===== config.mk =====
export PLATFORM = ihp-sg13g2
export DESIGN_NAME = cart_bus_seq
export DESIGN_NICKNAME = d
export VERILOG_FILES = /design/src/rtl/cart_bus_seq.sv
export SDC_FILE = /design/constraint.sdc
export NUM_CORES = 1
export LEC_CHECK = 0
export ABC_AREA = 1
export BUFFER_PORTS_ARGS = -buffer_cell sg13g2_buf_2
export CAP_MARGIN = 40
export CORE_MARGIN = 25
export CORE_UTILIZATION = 53
export CTS_CLUSTER_SIZE = 4
export DETAILED_ROUTE_END_ITERATION = 8
export GPL_TIMING_DRIVEN = 0
export HOLD_SLACK_MARGIN = 0.08
export PLACE_DENSITY = 0.87
export SETUP_SLACK_MARGIN = 0.3
export SYNTH_ARGS = -nofsm -noshare
export SYNTH_HDL_FRONTEND = slang
export SYNTH_SLANG_ARGS = --single-unit

===== constraint.sdc =====
create_clock -name clk -period 2.5 [get_ports clk]
set_input_delay 0.25 -clock clk [delete_from_list [all_inputs] [get_ports clk]]
set_output_delay 0.25 -clock clk [all_outputs]
set_load 0.03 [all_outputs]

===== src/rtl/cart_bus_seq.sv =====
// cart_bus_seq
//   Sequences one CPU read or write onto a cartridge pin interface. Each
//   access runs IDLE -> SETUP -> STROBE -> HOLD -> IDLE. The address and
//   write data are held stable for the whole access. The write strobe is
//   only raised during STROBE of a write. Read data is captured as STROBE
//   ends. A one-cycle completion pulse is issued on returning to IDLE.
//
// Parameters
//   SETUP_CYC   cycles the address is stable before the strobe (1..15)
//   STROBE_CYC  cycles the strobe is held (1..15)
//   HOLD_CYC    cycles address/data are held after the strobe (1..15)
//
// Ports
//   clk               system clock, rising edge
//   n_rst             asynchronous active-low reset
//   req_valid         CPU request present
//   req_ready         sequencer can accept a request (IDLE only)
//   req_write         1 = write, 0 = read
//   req_addr          request address
//   req_wdata         write data
//   rsp_valid         one-cycle completion pulse
//   rsp_rdata         data of the most recent completed read
//   busy              access in progress
//   bus_addr          address to the cartridge pins
//   bus_write_enable  active-high write strobe to the cartridge pins
//   bus_write_value   write data to the cartridge pins
//   bus_read_value    data returned from the cartridge pins
module cart_bus_seq #(
  parameter int SETUP_CYC  = 2,
  parameter int STROBE_CYC = 8,
  parameter int HOLD_CYC   = 1
) (
  input  logic        clk,
  input  logic        n_rst,
  input  logic        req_valid,
  output logic        req_ready,
  input  logic        req_write,
  input  logic [15:0] req_addr,
  input  logic [7:0]  req_wdata,
  output logic        rsp_valid,
  output logic [7:0]  rsp_rdata,
  output logic        busy,
  output logic [15:0] bus_addr,
  output logic        bus_write_enable,
  output logic [7:0]  bus_write_value,
  input  logic [7:0]  bus_read_value
);

  // The counter is loaded with (cycles - 1) on state entry, so a state
  // lasts exactly its parameter's number of cycles when it exits at zero.
  localparam logic [3:0] SETUP_LOAD  = 4'(SETUP_CYC - 1);
  localparam logic [3:0] STROBE_LOAD = 4'(STROBE_CYC - 1);
  localparam logic [3:0] HOLD_LOAD   = 4'(HOLD_CYC - 1);

  typedef enum logic [1:0] {
    IDLE,
    SETUP,
    STROBE,
    HOLD
  } state_t;

  state_t     state;
  logic [3:0] cnt;
  logic       is_write;
  logic       cnt_done;

  assign cnt_done = (cnt == 4'd0);

  // Every output is a register. The async reset therefore drops the write
  // strobe at once and cancels any pending completion pulse.
  always_ff @(posedge clk or negedge n_rst) begin
    if (!n_rst) begin
      state            <= IDLE;
      cnt              <= 4'd0;
      is_write         <= 1'b0;
      req_ready        <= 1'b1;
      busy             <= 1'b0;
      rsp_valid        <= 1'b0;
      rsp_rdata        <= 8'h00;
      bus_addr         <= 16'h0000;
      bus_write_value  <= 8'h00;
      bus_write_enable <= 1'b0;
    end else begin
      rsp_valid <= 1'b0;
      case (state)
        IDLE: begin
          // bus_addr / bus_write_value keep their last values until the next acceptance
          if (req_valid) begin
            state           <= SETUP;
            cnt             <= SETUP_LOAD;
            is_write        <= req_write;
            bus_addr        <= req_addr;
            bus_write_value <= req_wdata;
            req_ready       <= 1'b0;
            busy            <= 1'b1;
          end
        end
        SETUP: begin
          if (cnt_done) begin
            state            <= STROBE;
            cnt              <= STROBE_LOAD;
            bus_write_enable <= is_write;
          end else begin
            cnt <= cnt - 4'd1;
          end
        end
        STROBE: begin
          // read data is taken on the edge that closes the last strobe cycle
          if (cnt_done) begin
            state            <= HOLD;
            cnt              <= HOLD_LOAD;
            bus_write_enable <= 1'b0;
            if (!is_write) begin
              rsp_rdata <= bus_read_value;
            end
          end else begin
            cnt <= cnt - 4'd1;
          end
        end
        HOLD: begin
          // ready returns together with rsp_valid so back-to-back requests need no gap
          if (cnt_done) begin
            state     <= IDLE;
            req_ready <= 1'b1;
            busy      <= 1'b0;
            rsp_valid <= 1'b1;
          end else begin
            cnt <= cnt - 4'd1;
          end
        end
        default: begin
          state <= IDLE;
        end
      endcase
    end
  end

endmodule


===== ihp-sg13g2_excerpts/config.mk =====
# Excerpt of ihp-sg13g2/config.mk
# A value set with ?= is a default, which the design's own settings replace.
export DONT_USE_CELLS += \
sg13g2_lgcp_1 \
sg13g2_sighold \
sg13g2_slgcp_1 \
sg13g2_dfrbp_2
export CORE_MARGIN ?= 17.5
export PLACE_DENSITY ?= 0.65
export MIN_ROUTING_LAYER    ?= Metal2
export MAX_ROUTING_LAYER    ?= Metal5

===== ihp-sg13g2_excerpts/tech.lef =====
# Excerpt of ihp-sg13g2/lef/sg13g2_tech.lef
LAYER Metal2
  TYPE ROUTING ;
  DIRECTION VERTICAL ;
  PITCH 0.48 ;
  WIDTH 0.20 ;
END Metal2
LAYER Metal3
  TYPE ROUTING ;
  DIRECTION HORIZONTAL ;
  PITCH 0.42 ;
  WIDTH 0.20 ;
END Metal3
LAYER Metal4
  TYPE ROUTING ;
  DIRECTION VERTICAL ;
  PITCH 0.48 ;
  WIDTH 0.20 ;
END Metal4
LAYER Metal5
  TYPE ROUTING ;
  DIRECTION HORIZONTAL ;
  PITCH 0.42 ;
  WIDTH 0.20 ;
END Metal5
# Excerpt of ihp-sg13g2/lef/sg13g2_stdcell.lef
SITE CoreSite
  CLASS CORE ;
  SIZE 0.48 BY 3.78 ;
END CoreSite

===== ihp-sg13g2_excerpts/setRC.tcl =====
# Excerpt of ihp-sg13g2/setRC.tcl
# kohm/um and pF/um, for estimates until the routed wires are extracted.
set_layer_rc -layer Metal2 -resistance 2.53519E-03 -capacitance 1.69121E-04
set_layer_rc -layer Metal3 -resistance 1.54329E-03 -capacitance 1.82832E-04
set_layer_rc -layer Metal4 -resistance 6.31424E-04 -capacitance 1.66454E-04
set_layer_rc -layer Metal5 -resistance 6.84051E-04 -capacitance 8.57431E-05
set_wire_rc -signal -resistance 2.07259E-03 -capacitance 1.73072E-04
set_wire_rc -clock -resistance 2.48603E-03 -capacitance 1.44812E-04

===== ihp-sg13g2_excerpts/cells.lib =====
/* Parts of the Liberty data used for synthesis and timing (excerpt, values as in the source). It
   holds, for a selection of cell families, the type with the most instances after synthesis of the
   first run. It also covers part of the worst setup path after layout of the first run. Delay
   tables are given for some arcs of that path. Everything else is left out. */
/* ihp-sg13g2/lib/sg13g2_stdcell_typ_1p20V_25C.lib */
library (sg13g2_stdcell_typ_1p20V_25C) {
  delay_model : table_lookup;
  capacitive_load_unit (1,pf);
  leakage_power_unit : "1pW";
  time_unit : "1ns";
  voltage_unit : "1V";
  input_threshold_pct_fall : 50;
  input_threshold_pct_rise : 50;
  nom_temperature : 25;
  nom_voltage : 1.2;
  output_threshold_pct_fall : 50;
  output_threshold_pct_rise : 50;
  slew_lower_threshold_pct_fall : 20;
  slew_lower_threshold_pct_rise : 20;
  slew_upper_threshold_pct_fall : 80;
  slew_upper_threshold_pct_rise : 80;
  operating_conditions (sg13g2_stdcell_typ_1p20V_25C) {
    process : 1;
    temperature : 25;
    voltage : 1.2;
  }
  lu_table_template (TIMING_DELAY_7x7ds1) {
    variable_1 : input_net_transition;
    variable_2 : total_output_net_capacitance;
  }
  cell (sg13g2_buf_8) {
    area : 23.5872;
    pin (X) {
      direction : "output";
      function : "A";
      timing () {
        related_pin : "A";
        timing_sense : positive_unate;
        timing_type : combinational;
        cell_rise (TIMING_DELAY_7x7ds1) {
          index_1 ("0.0186, 0.0966, 0.174, 0.3294, 0.6408, 1.263, 2.5074");
          index_2 ("0.001, 0.1872, 0.312, 0.5184, 0.864, 1.44, 2.4");
          values ( \
            "0.0558704, 0.128711, 0.172578, 0.244419, 0.365035, 0.565099, 0.898737", \
            "0.0936785, 0.167695, 0.211413, 0.283443, 0.403843, 0.604508, 0.938082", \
            "0.118276, 0.194256, 0.23788, 0.309986, 0.430223, 0.630608, 0.964049", \
            "0.153844, 0.234287, 0.277558, 0.348997, 0.468887, 0.668695, 1.00243", \
            "0.202884, 0.292883, 0.335451, 0.406911, 0.526009, 0.725633, 1.05896", \
            "0.269509, 0.377137, 0.419155, 0.489546, 0.608051, 0.806617, 1.13888", \
            "0.359444, 0.487487, 0.536873, 0.606497, 0.725066, 0.923544, 1.25452" \
          );
        }
      }
    }
    pin (A) {
      direction : "input";
      capacitance : 0.00856578;
    }
  }
  cell (sg13g2_dfrbpq_1) {
    area : 48.9888;
    cell_leakage_power : 510.516;
    pin (Q) {
      direction : "output";
      function : "IQ";
    }
    pin (CLK) {
      direction : "input";
      capacitance : 0.00276968;
    }
    pin (D) {
      direction : "input";
      capacitance : 0.00141962;
    }
    pin (RESET_B) {
      direction : "input";
      capacitance : 0.00508666;
    }
    ff (IQ,IQN) {
      clear : "RESET_B'";
      clocked_on : "CLK";
      next_state : "D";
    }
  }
  cell (sg13g2_inv_1) {
    area : 5.4432;
    cell_leakage_power : 63.0032;
    pin (Y) {
      direction : "output";
      function : "!(A)";
    }
    pin (A) {
      direction : "input";
      capacitance : 0.00286745;
    }
  }
  cell (sg13g2_mux2_1) {
    area : 18.144;
    cell_leakage_power : 246.339;
    pin (X) {
      direction : "output";
      function : "(!S*A0)+(S*A1)";
    }
    pin (A0) {
      direction : "input";
      capacitance : 0.00278055;
    }
    pin (A1) {
      direction : "input";
      capacitance : 0.00288461;
    }
    pin (S) {
      direction : "input";
      capacitance : 0.00505031;
    }
  }
  cell (sg13g2_nand2_1) {
    area : 7.2576;
    cell_leakage_power : 81.2456;
    pin (Y) {
      direction : "output";
      function : "!(A*B)";
    }
    pin (A) {
      direction : "input";
      capacitance : 0.00288593;
    }
    pin (B) {
      direction : "input";
      capacitance : 0.00297812;
    }
  }
  cell (sg13g2_nand2_2) {
    area : 10.8864;
    pin (Y) {
      direction : "output";
      function : "!(A*B)";
      timing () {
        related_pin : "A";
        timing_sense : negative_unate;
        timing_type : combinational;
        cell_fall (TIMING_DELAY_7x7ds1) {
          index_1 ("0.0186, 0.0966, 0.174, 0.3294, 0.6408, 1.263, 2.5074");
          index_2 ("0.001, 0.0468, 0.078, 0.1296, 0.216, 0.36, 0.6");
          values ( \
            "0.027759, 0.128487, 0.194985, 0.3049, 0.488909, 0.795165, 1.30555", \
            "0.0486642, 0.169885, 0.237191, 0.347275, 0.531201, 0.837848, 1.34838", \
            "0.0604594, 0.205843, 0.277278, 0.388975, 0.572965, 0.879277, 1.39052", \
            "0.0763355, 0.262417, 0.345925, 0.467489, 0.655471, 0.962134, 1.4726", \
            "0.099341, 0.346731, 0.452737, 0.598365, 0.809961, 1.12933, 1.64114", \
            "0.131764, 0.467953, 0.607116, 0.796369, 1.05556, 1.42464, 1.97195", \
            "0.178595, 0.631576, 0.82412, 1.07624, 1.41814, 1.88283, 2.53313" \
          );
        }
      }
    }
    pin (A) {
      direction : "input";
      capacitance : 0.00559162;
    }
    pin (B) {
      direction : "input";
      capacitance : 0.00571313;
    }
  }
  cell (sg13g2_o21ai_1) {
    area : 9.072;
    cell_leakage_power : 126.64;
    pin (Y) {
      direction : "output";
      function : "!((A1+A2)*B1)";
    }
    pin (A1) {
      direction : "input";
      capacitance : 0.00337155;
    }
    pin (A2) {
      direction : "input";
      capacitance : 0.0033406;
    }
    pin (B1) {
      direction : "input";
      capacitance : 0.00320963;
    }
  }
}

Word level (Yosys, flattened, before mapping). Cells that the tools add are included.

Bits in registers: 43. Input bits: 36.

$add $sub $neg: 1. Equality and inequality tests: 8. Muxes and demuxes: 20. Bitwise gates (word level): 1. Reduce and logical (&&, ||, !) cells: 10.

Operators by type and width (number): 4-bit 2-to-1 mux (4); 4-bit one-hot mux with 4 select lines (1); 2-bit != test, second input constant (5); 3-bit AND reduction (3); 2-bit 2-to-1 mux (4); 2-bit one-hot mux with 4 select lines (1); 1-bit 2-to-1 mux (7); 1-bit one-hot mux with 2 select lines (3); 2-bit == test, second input constant (2); 4-bit zero test (1); 2-bit AND reduction (2); 4-bit AND reduction (1); 2-bit nonzero test (2); 4-bit by 1-bit subtractor with 4-bit output, second input constant (1); 2-bit by 1-bit == test with 1-bit output, second input constant (1); 2-bit zero test (1); 1-bit NOT (1).

Longest topological paths before layout. Gate-level depths: netlist of the first run.

Depth in word-level cells: 3. Gate-level depth with buffers: 7. Gate-level depth less buffers: 7.

Worst setup path after synthesis of the first run. No wires, ideal clock.

Path type: register -> register. From: reg cnt[0]. To: reg rsp_rdata[0]. Setup time: 0.126 ns. Arrival time: 0.870 ns. Data required time: 2.374 ns. Slack: 1.504 ns. Stages on the path, launching flop included: 7. Period minus slack after synthesis: 0.996 ns. Path through: dfrbpq_1 -> nor2_2 -> nand3_1 -> nor3_2 -> buf_8 -> nand2_2 -> o21ai_1.

Cells in the longest elaborated chain, start to end: 2.

RTL lines: from (decl) (RTL line 63) `logic [3:0] cnt;`; from (signal assigned) (RTL line 104) `cnt <= cnt - 4'd1;`; from (signal assigned) (RTL line 117) `cnt <= cnt - 4'd1;`; from (signal assigned) (RTL line 128) `cnt <= cnt - 4'd1;`; 4-bit zero test (RTL line 67) `assign cnt_done = (cnt == 4'd0);`; 3-bit AND reduction (no line); to (signal assigned) (RTL line 114) `rsp_rdata <= bus_read_value;`; to (decl) (RTL line 41) `output logic [7:0] rsp_rdata,`.

No other way between the ends. A chain may end at the register's enable or synchronous reset.

Final worst setup path of the first run. Ends and elaborated chain as after synthesis.

Cells and area after synthesis of the first run, for the excerpt's cell types.
Cells by type: dfrbpq_1 (number 43, area 2106.5 um2); mux2_1 (number 25, area 453.6 um2); nand2_1 (number 19, area 137.9 um2); inv_1 (number 18, area 98.0 um2); o21ai_1 (number 11, area 99.8 um2); nand2_2 (number 2, area 21.8 um2); buf_8 (number 1, area 23.6 um2); other types (9) (number 21, area 208.7 um2); all cells (number 140, area 3149.8 um2).

Slew, load and delay along the final worst setup path of the first run. Loads are pin plus wire capacitance. Wire resistance can move a delay away from a plain table lookup.

Path type: register -> register. Launch clock arrival: 0.2208 ns.

Arc by arc: dfrbpq_1 (pins CLK -> Q, transitions rise -> fall, wire delay to the input 0.0000 ns, slew at the input 0.0413 ns, output load 0.0202 pF, arc delay 0.2121 ns, output arrival 0.4329 ns); nor2_2 (pins A -> Y, transitions fall -> rise, wire delay to the input 0.0002 ns, slew at the input 0.0696 ns, output load 0.0137 pF, arc delay 0.0952 ns, output arrival 0.5283 ns); nand3_1 (pins A -> Y, transitions rise -> fall, wire delay to the input 0.0001 ns, slew at the input 0.0770 ns, output load 0.0262 pF, arc delay 0.2241 ns, output arrival 0.7526 ns); nor3_2 (pins C -> Y, transitions fall -> rise, wire delay to the input 0.0003 ns, slew at the input 0.2316 ns, output load 0.0355 pF, arc delay 0.2747 ns, output arrival 1.0275 ns); buf_8 (pins A -> X, transitions rise -> rise, wire delay to the input 0.0004 ns, slew at the input 0.2716 ns, output load 0.0128 pF, arc delay 0.1456 ns, output arrival 1.1735 ns); buf_1 (pins A -> X, transitions rise -> rise, wire delay to the input 0.0001 ns, slew at the input 0.0323 ns, output load 0.0434 pF, arc delay 0.1768 ns, output arrival 1.3504 ns); nand2_2 (pins A -> Y, transitions rise -> fall, wire delay to the input 0.0006 ns, slew at the input 0.1817 ns, output load 0.0042 pF, arc delay 0.0716 ns, output arrival 1.4226 ns); o21ai_1 (pins B1 -> Y, transitions fall -> rise, wire delay to the input 0.0000 ns, slew at the input 0.0517 ns, output load 0.0041 pF, arc delay 0.0484 ns, output arrival 1.4710 ns).

Arrival time: 1.4711 ns. Data required time: 2.5880 ns. Slack: 1.1169 ns.

==> reports/metrics.cfg, run 1 <==
[die]
io_pins = 72
fp.coreArea_um2 = 5770
die_y_um = 127.1
nWellTaps = 0
die-area_um2 = 16150
row_count = 20
die_w_um = 127.1
start_util = 0.5459

[final_layout]
n_antenna_cell = 0
nFillCells = 270
multiInputGateArea_um2 = 894.5
final_cells = 236
regArea_um2 = 2107
drive_above_1_share = 0.3771
final_nets = 269
syn_to_final_growth_pct = 28.00
utilization = 0.6987

[sta]
rsz0062_at_grt = false
setup_tns_ps = 0
whs_ps = 192.8
min_period_over_period = 0.5532
min_period_ps = 1383
fmax_mhz = 723.0
hold_viol_final = 0
worst_slew_pin_slew_ps = 271.6
skew_ps = 2.685
drv_fanout = 0
setup_violations = 0
max_slew_margin = 0.8917
timing.final.max_slew_violations = 0

[place]
io_buffers = 71
dp_cells = 222
place_hpwl_mm = 5.568
place_congestion = 0.5593

[worst_setup_path]
worstPathMaxFanout = 8
path_class = reg2reg
crit_arrival_ps = 1470
cp-startpoint = cnt[0]$_DFFE_PN0P_
critPathRequiredTime_ps = 2590
crit_path_start_kind = flop
critPathCaptureType = flop
r2r_start = cnt[0]$_DFFE_PN0P_

[job]
cap_violations = 0

[synthesis]
syn_inst = 140
ys_ff_latch = 43
yosysMostFrequentCell = dfrbpq_1
synth.top_cell.area_share = 0.6688
synth_flop_cell = dfrbpq_1
synthesis.area_um2 = 3150
yosys.cell_types.count = 16
avgSynthCellArea_um2 = 22.50
yosys_warnings = 1
synth_top_area_cell = dfrbpq_1
yosys-top-cells-area = dfrbpq_1 (67%), mux2_1 (14%), nand2_1 (4.4%)
synthTopCellsByCount = dfrbpq_1 (43), mux2_1 (25), nand2_1 (19), inv_1 (18), o21ai_1 (11)
syn_nets = 176
ys_seq_area_frac = 0.6688

[min_path]
hold_path.class = in2reg
min-delay-start = bus_read_value[1]

[detailed_routing]
wl_per_cell_um = 28.03
drtPass1Iterations = 4
wl_metal2_mm = 3.239
wl_metal4_um = 29
ant_nets = 0
vias_per_cell = 5.237
drcViolationCount = 0
drt_wl_total_mm = 6.615
routed-wl-metal3_mm = 3.346
drt_iter0_drc = 43
vias = 1236

[global_route]
metal3_usage = 0.1049
grt-ovfl-total = 0
grt_pass1_wl_mm = 9.892
grt_pass1_vias = 1362
grt_usage = 0.05922
grt_max_degree = 9
use_metal4 = 0
busiest_layer = Metal2
antenna_found_initial = 0
grtUsagemetal2 = 0.1350

[power]
power_leakage_nw = 135.9
ir_worst_vdd_mv = 7.813
power.total_mw = 2.697
p_per_area_nw_per_um2 = 669.0

[clock_network]
cts_root_buf = buf_4
clock_latency_ps = 220
cts_setup_buffers = 0
cts_inserted_buffers = 9
cts_max_path_buffers = 2
htreeDepth = 3
cts_hold_buf = 0
cts_tree = done
path_clk_slew_ps = 40
cts.sinks = 43
cts_resized = 0

[outcome]
outcome = completed

## flip-flops by register name (all words and copies together), names as in the netlist
name              count
bus_write_enable      1
state                 2
busy                  1
is_write              1
rsp_rdata             8
bus_write_value       8
req_ready             1
rsp_valid             1
bus_addr             16
cnt                   4
## worst max-delay path: stages, from the launching register on
cell and delay, ps:
dfrbpq_1 210, nor2_2 100, nand3_1 220, nor3_2 270
buf_8 150, buf_1 180, nand2_2 70, o21ai_1 50
## routing by layer
metal	share of wire	vias to the layer above
Metal5	0	-
Metal4	0.0044	0
Metal3	0.51	6
Metal2	0.49	553
Metal1	-	677
## cell usage in the layout (no fill, tap or decap), drive strengths merged
cell    count
nor3        1
xnor2       2
nand2      21
o21ai      11
nor2        6
dfrbpq     43
a21o        1
buf        95
mux2       25
nor2b       1
a21oi       4
inv        23
nand3       3
## power by group
part / internal [mW] / switching (mW) / total [mW]
clock network: 0.138 / 0.147 / 0.285
registers: 1.38 / 0.113 / 1.50
logic: 0.384 / 0.532 / 0.916
total: 1.91 / 0.791 / 2.70
## cells by family after synthesis
| kind of cell | Yosys count | synth area share |
|---|---|---|
| xor+xnor | 2 | 0.009217 |
| compound gates | 16 | 0.04724 |
| simple gates | 32 | 0.08353 |
| mux | 25 | 0.1440 |
| flops | 43 | 0.6688 |
| buf+inv | 22 | 0.04724 |
## worst paths after layout
check / to / slack, ps / cells after the start
worst max-delay path: rsp_rdata[0]$_DFFE_PN0P_ / 1120 / 7
worst min-delay path: rsp_rdata[1]$_DFFE_PN0P_ / 190 / 3
worst max register to register: rsp_rdata[0]$_DFFE_PN0P_ / 1120 / 7
worst min register to register: cnt[3]$_DFFE_PN0P_ / 300 / 2
max in group asynchronous: cnt[1]$_DFFE_PN0P_ / 1610 / 4
min in group asynchronous: rsp_rdata[7]$_DFFE_PN0P_ / 340 / 2
## through the flow
step	instance area [µm²]	worst slack, ps
3_5_place_dp	3874	1115
2_1_floorplan	3150	1504
3_3_place_gp	3794	1359
5_1_grt	4032	934.2
4_1_cts	4032	1097
6_report	4032	1117
## layout make-up
| class | count | area share |
|---|---|---|
| multi-input cells | 75 | 0.2219 |
| plain buffers | 4 | 0.01260 |
| inverters | 18 | 0.02430 |
| flip-flops and latches | 43 | 0.5225 |
| clock buffers | 9 | 0.03240 |
| repair buffers | 82 | 0.1796 |
| clock inverters | 5 | 0.006751 |
No activity file was read; power rests on OpenSTA's default activity.
==> run 2, diff against run 1 <==
Settings changed: CORE_UTILIZATION 53 to 49, PLACE_DENSITY 0.87 to 0.81.
Clock period 2.5 ns to 1.4 ns, I/O delays scaled along.
==> run 2 against run 1 <==
  * First-iteration DRC count grew to 3.4 times the previous value
  * Via count grew 11%
  * Final area grew 7.4%
  * Critical path type unchanged
==> reports/metrics.cfg, run 2 (synthesis gave the netlist of run 1 again) <==
[outcome]
outcome = completed

[place]
place_hpwl_mm = 5.490  ; -1.4%
io_buffers = 71  ; unchanged
place_congestion = 0.5795  ; +3.6%

[worst_setup_path]
cp.buffers_inverters = 2  ; unchanged
worstPathMaxFanout = 4  ; -4
cpMostUsedCell = nor2_2
critical-path-max-stage-delay_ps = 200  ; -70 ps
crit_path_start_kind = flop
critPathRequiredTime_ps = 1510  ; -1080 ps
crit_arrival_ps = 1160  ; -310 ps
path_class = reg2reg
critPathSlowestCell = dfrbpq_1
critPathCaptureType = flop
path_cells = nor2_2 > nand3_1 > buf_2 > nor2_2 > nor2_2 > buf_1 > nand3_1 > nand2_1
critical-path-top-delay-family = simple AND/OR/NAND/NOR gates

[final_layout]
nFillCells = 255  ; -5.6%
regArea_um2 = 2112  ; +0.26%
syn_to_final_growth_pct = 37.44
reg_top3 = bus_addr (16), bus_write_value (8), rsp_rdata (8)
drive_above_1_share = 0.3930  ; +0.01588
top_register = bus_addr
multiInputGateArea_um2 = 905.4  ; +1.2%
final_common_cell = buf_2
n_antenna_cell = 0  ; unchanged
final_cell_mix = buf_2 (75), dfrbpq_1 (40), mux2_1 (25), inv_1 (23)
largest_register_ffs = 16  ; unchanged
final_nets = 290  ; +7.8%

[die]
die_w_um = 130.2  ; +2.4%
start_util = 0.5229  ; -0.02302
die_y_um = 130.2  ; +2.4%
io_pins = 72  ; unchanged
die-area_um2 = 16950  ; +4.9%
nWellTaps = 0  ; unchanged
fp.coreArea_um2 = 6024  ; +4.4%
row_count = 20  ; unchanged

[detailed_routing]
vias = 1372  ; +11%
vias_per_cell = 5.339  ; +1.9%
wl_metal2_mm = 4.225  ; +30%
wl_per_cell_um = 29.90  ; +6.7%
ant_nets = 0  ; unchanged
drcViolationCount = 0  ; unchanged
drt_wl_total_mm = 7.685  ; +16%
wl_metal4_um = 163  ; +460%
drt_iter0_drc = 146  ; +240%
drtPass1Iterations = 4  ; unchanged
routed-wl-metal3_mm = 3.295  ; -1.5%

[sta]
setup_violations = 0  ; unchanged
worst_slew_pin_slew_ps = 247.7  ; -23.85 ps
whs_ps = 97.02  ; -95.78 ps
hold_viol_final = 0  ; unchanged
fmax_mhz = 955.5  ; +32%
setup_tns_ps = 0  ; unchanged
min_period_ps = 1047  ; -336.5 ps
timing.final.max_slew_violations = 0  ; unchanged
max_slew_margin = 0.9012  ; +0.009512
drv_fanout = 0  ; unchanged
rsz0062_at_grt = false
min_period_over_period = 0.7476  ; +0.1943
skew_ps = 2.970  ; +0.2844 ps

[power]
ir_worst_vdd_mv = 7.973  ; +2.1%
power.share.clock = 0.104  ; -0.002
switching_share = 0.3036  ; +0.01017
seqPwrFrac = 0.535  ; -0.020
power_leakage_nw = 142.4  ; +4.8%
internal_power_mw = 3.499  ; +84%
p_sw_mw = 1.525  ; +93%
combPwrFrac = 0.361  ; +0.021
p_per_area_nw_per_um2 = 1161  ; +73%

[clock_network]
htreeDepth = 3  ; unchanged
cts_tree = done
clock_latency_ps = 230  ; about the same
cts_max_path_buffers = 2  ; unchanged
cts_root_buf = buf_4
cts.sinks = 43  ; unchanged
cts_inserted_buffers = 9  ; unchanged
path_clk_slew_ps = 40  ; about the same

[global_route]
grt_usage = 0.06031  ; +0.001086
grt_pass1_vias = 1504  ; +10%
antenna_found_initial = 0  ; unchanged
grt-ovfl-total = 0  ; unchanged
grt_max_degree = 9  ; unchanged
grt_pass1_wl_mm = 11.00  ; +11%

[job]
cap_violations = 0  ; unchanged

[min_path]
hold_path.class = in2reg

[run 2: power by group through the flow]
stage,logic (mW),registers [mW],clock network (mW)
3_5_place_dp,1.68,2.69,0
6_report,1.81,2.69,0.523
3_3_place_gp,1.62,2.67,0
2_1_floorplan,0.605,3.11,0
5_1_grt,1.94,2.73,0.578
4_1_cts,1.73,2.68,0.532
[run 2: final cells by class]
cell class                 instances  share of cell area
sequential                        43              0.4878
timing repair buffer             103              0.2309
multi-input combinational         75              0.2091
clock buffer                       9             0.03018
inverter                          18             0.02263
buffer                             4             0.01299
clock inverter                     5            0.006287
[run 2: final timing paths]
path	startpoint	endpoint	slack, ps	depth (start not counted)
worst min-delay path	bus_read_value[5]	rsp_rdata[5]$_DFFE_PN0P_	100	3
worst max register to register	cnt[1]$_DFFE_PN0P_	cnt[2]$_DFFE_PN0P_	350	8
worst min register to register	cnt[3]$_DFFE_PN0P_	cnt[3]$_DFFE_PN0P_	300	2
worst max-delay path	cnt[1]$_DFFE_PN0P_	cnt[2]$_DFFE_PN0P_	350	8
min in group asynchronous	n_rst	state[0]$_DFFE_PN0P_	310	2
max in group asynchronous	n_rst	rsp_rdata[3]$_DFFE_PN0P_	770	3
[run 2: metal layers]
| layer | GRT usage | part of all wire |
|---|---|---|
| Metal5 | 0 | 0 |
| Metal4 | 0 | 0.021 |
| Metal3 | 0.09398 | 0.43 |
| Metal2 | 0.1540 | 0.55 |
[run 2: repair_timing]
action | CTS | global route
resized for setup | 9 | 10
endpoints found under the hold margin | 7 | 1
setup buffers | 2 | 10
endpoints found under the setup margin | 29 | 28
pin swaps | 2 | 6
hold buffers | 7 | 1
[run 2: worst reg2reg max path: cells and delay by family (launching register included)]
family | cells | stage delay, ps
buf+inv | 2 | 220
flops | 1 | 200
simple gates | 6 | 520
[run 2: per-stage QoR]
step           setup slack (ps)  cell area, µm²  utilization  total power, mW  cells
6_report                  353.4            4329       0.7187            5.024    257
5_1_grt                   270.2            4329       0.7187            5.255    257
4_1_cts                   306.5            4199       0.6970            4.934    246
3_5_place_dp              3.222            3881       0.6443            4.364    223
3_3_place_gp              237.6            3794       0.6298            4.290    211
2_1_floorplan             403.6            3150            -            3.718    140
==> run 3, diff against run 2 <==
Clock period 1.4 ns to 1 ns, I/O delays scaled along.
==> run 3 against run 2 <==
  * The run now ends with setup timing unresolved
  * Flip-flop and latch count unchanged
  * Setup slack got worse by 480 ps
  * Highest routed layer unchanged
  * Critical path type unchanged
  * Wire length increased by 53%
  * Clock skew increased by 7.6 ps
  * Cell count increased by 17%
  * Power increased by 62%
  * Utilization increased by 16 points
  * Die area unchanged
==> reports/metrics.cfg, run 3 (synthesis gave the netlist of run 1 again) <==
[sta]
worst_slack_ps = -126.8  ; -480.3 ps
skew_ps = 10.55  ; +7.580 ps
min_period_ps = 1127  ; +80.27 ps
setup_violations = 26  ; +26
hold_viol_final = 0  ; unchanged
worst_slew_pin_slew_ps = 265.2  ; +17.44 ps
max_slew_margin = 0.8942  ; -0.006954
fmax_mhz = 887.4  ; -7.1%
rsz0062_at_grt = true
drv_fanout = 0  ; unchanged
min_period_over_period = 1.127  ; +0.3793
timing.final.max_slew_violations = 0  ; unchanged
setup_tns_ps = -922.5  ; -922.5 ps

[die]
die_w_um = 130.2  ; unchanged
die_y_um = 130.2  ; unchanged
fp.coreArea_um2 = 6024  ; unchanged
row_count = 20  ; unchanged
nWellTaps = 0  ; unchanged
io_pins = 72  ; unchanged
die-area_um2 = 16950  ; unchanged
start_util = 0.5229  ; unchanged

[power]
power_leakage_nw = 112.5  ; -21%
p_per_area_nw_per_um2 = 1536  ; +32%
ir_worst_vdd_mv = 15.06  ; +89%
power.total_mw = 8.163  ; +62%

[final_layout]
final_cells = 300  ; +17%
nFillCells = 140  ; -45%
drive_above_1_share = 0.4667  ; +0.07367
final_nets = 333  ; +15%
multiInputGateArea_um2 = 961.6  ; +6.2%
final_cell_mix = buf_2 (74), dfrbpq_1 (35), dlygate4sd3_1 (33), mux2_1 (25), buf_1 (22)
syn_to_final_growth_pct = 68.78
top_register = bus_addr
regArea_um2 = 2121  ; +0.43%
largest_register_ffs = 16  ; unchanged
reg_top3 = bus_addr (16), bus_write_value (8), rsp_rdata (8)
final_common_cell = buf_2
n_antenna_cell = 0  ; unchanged

[clock_network]
cts.sinks = 43  ; unchanged
cts_root_buf = buf_4
path_clk_slew_ps = 50  ; about the same
cts_inserted_buffers = 9  ; unchanged
clock_latency_ps = 230  ; about the same
cts_max_path_buffers = 2  ; unchanged
cts_tree = done
htreeDepth = 3  ; unchanged

[global_route]
antenna_found_initial = 0  ; unchanged
grt_pass1_vias = 1801  ; +20%
grt_max_degree = 9  ; unchanged
grt_pass1_wl_mm = 14.68  ; +33%
grt_usage = 0.08023  ; +0.01993
grtUsagemetal2 = 0.2167  ; +0.06270
metal3_usage = 0.1075  ; +0.01351
busiest_layer = Metal2
grt-ovfl-total = 0  ; unchanged
use_metal4 = 0.01085  ; +0.01085

[outcome]
violations = setup timing
outcome = complete, but fails checks

[place]
place_congestion = 0.5463  ; -5.7%
place_hpwl_mm = 5.682  ; +3.5%
dp_cells = 222  ; -0.45%
io_buffers = 71  ; unchanged

[detailed_routing]
drcViolationCount = 0  ; unchanged
routed-wl-metal3_mm = 4.506  ; +37%
wl_metal2_mm = 6.079  ; +44%
wl_metal4_mm = 1.156  ; +610%
drt_iter0_drc = 203  ; +39%
drtPass1Iterations = 4  ; unchanged
wl_per_cell_um = 39.14  ; +31%
ant_nets = 0  ; unchanged
vias = 1874  ; +37%
vias_per_cell = 6.247  ; +17%
drt_wl_total_mm = 11.74  ; +53%

[worst_setup_path]
critPathRequiredTime_ps = 1090  ; -420 ps
path_class = reg2reg
crit_arrival_ps = 1220  ; +60 ps
r2r_start = state[0]$_DFFE_PN0P_
cp-startpoint = state[0]$_DFFE_PN0P_
worstPathMaxFanout = 6  ; +2
crit_path_start_kind = flop
critPathCaptureType = flop

[min_path]
min-delay-start = req_valid
hold_path.class = in2reg

[job]
cap_violations = 0  ; unchanged

==> run 3: changes by cell type in the layout (fill, tap and decap cells not counted), sizes merged <==
| cell | before | now |
|---|---|---|
| buf | 108 | 126 |
| dlygate4sd3 | 8 | 33 |
==> run 3: worst paths after layout <==
kind / to / slack (ps) / depth (start not counted)
worst max-delay path: rsp_rdata[2]$_DFFE_PN0P_ / -130 / 8
worst min-delay path: state[0]$_DFFE_PN0P_ / 150 / 3
worst max register to register: rsp_rdata[2]$_DFFE_PN0P_ / -130 / 8
worst min register to register: cnt[3]$_DFFE_PN0P_ / 290 / 2
max in group asynchronous: bus_write_value[4]$_DFFE_PN0P_ / 310 / 4
min in group asynchronous: bus_write_value[7]$_DFFE_PN0P_ / 200 / 2
==> run 3: area by class of cell <==
class | count | share of cell area
Clock buffer | 9 | 0.02457
Sequential cell | 43 | 0.3990
Multi-Input combinational cell | 75 | 0.1809
Clock inverter | 5 | 0.005119
Buffer | 4 | 0.02594
Inverter | 18 | 0.02116
Timing Repair Buffer | 146 | 0.3433
==> run 3: repair_timing <==
action	4_1_cts	5_1_grt
setup endpoints to repair	43	50
setup buffers	22	9
endpoints found under the hold margin	33	0
gates resized for setup	34	33
pin swaps	9	14
hold buffers	33	0
==> run 3: worst max-delay path, cell delays in order (launching register included) <==
cell and delay [ps]:
dfrbpq_2 220, buf_2 100, inv_2 60, nand2_2 80
nor3_2 190, buf_8 140, buf_1 90, nand2_2 50
o21ai_1 60
==> run 3: stage by stage <==
stage / util / hold WS [ps] / setup WS, ps / instance area (µm²)
after global placement: 0.6479 / 263.4 / -104.7 / 3903
final: 0.8825 / 148.7 / -126.8 / 5316
after CTS: 0.8467 / 127.9 / 54.93 / 5100
after detailed placement: 0.6611 / 267.3 / -428.6 / 3983
after global routing: 0.8825 / 139.3 / -169.1 / 5316
after floorplan: - / 192.7 / 16.44 / 3259
==> run 3: routing by layer <==
| layer | vias to the layer above | part of all wire |
|---|---|---|
| Metal1 | 814 | - |
| Metal2 | 926 | 0.52 |
| Metal3 | 134 | 0.38 |
| Metal4 | 0 | 0.098 |
| Metal5 | - | 0 |
==> run 3: power by group <==
part	internal, mW	total (mW)	switching, mW
clock network	0.347	0.803	0.455
logic	1.62	3.49	1.88
registers	3.49	3.87	0.382
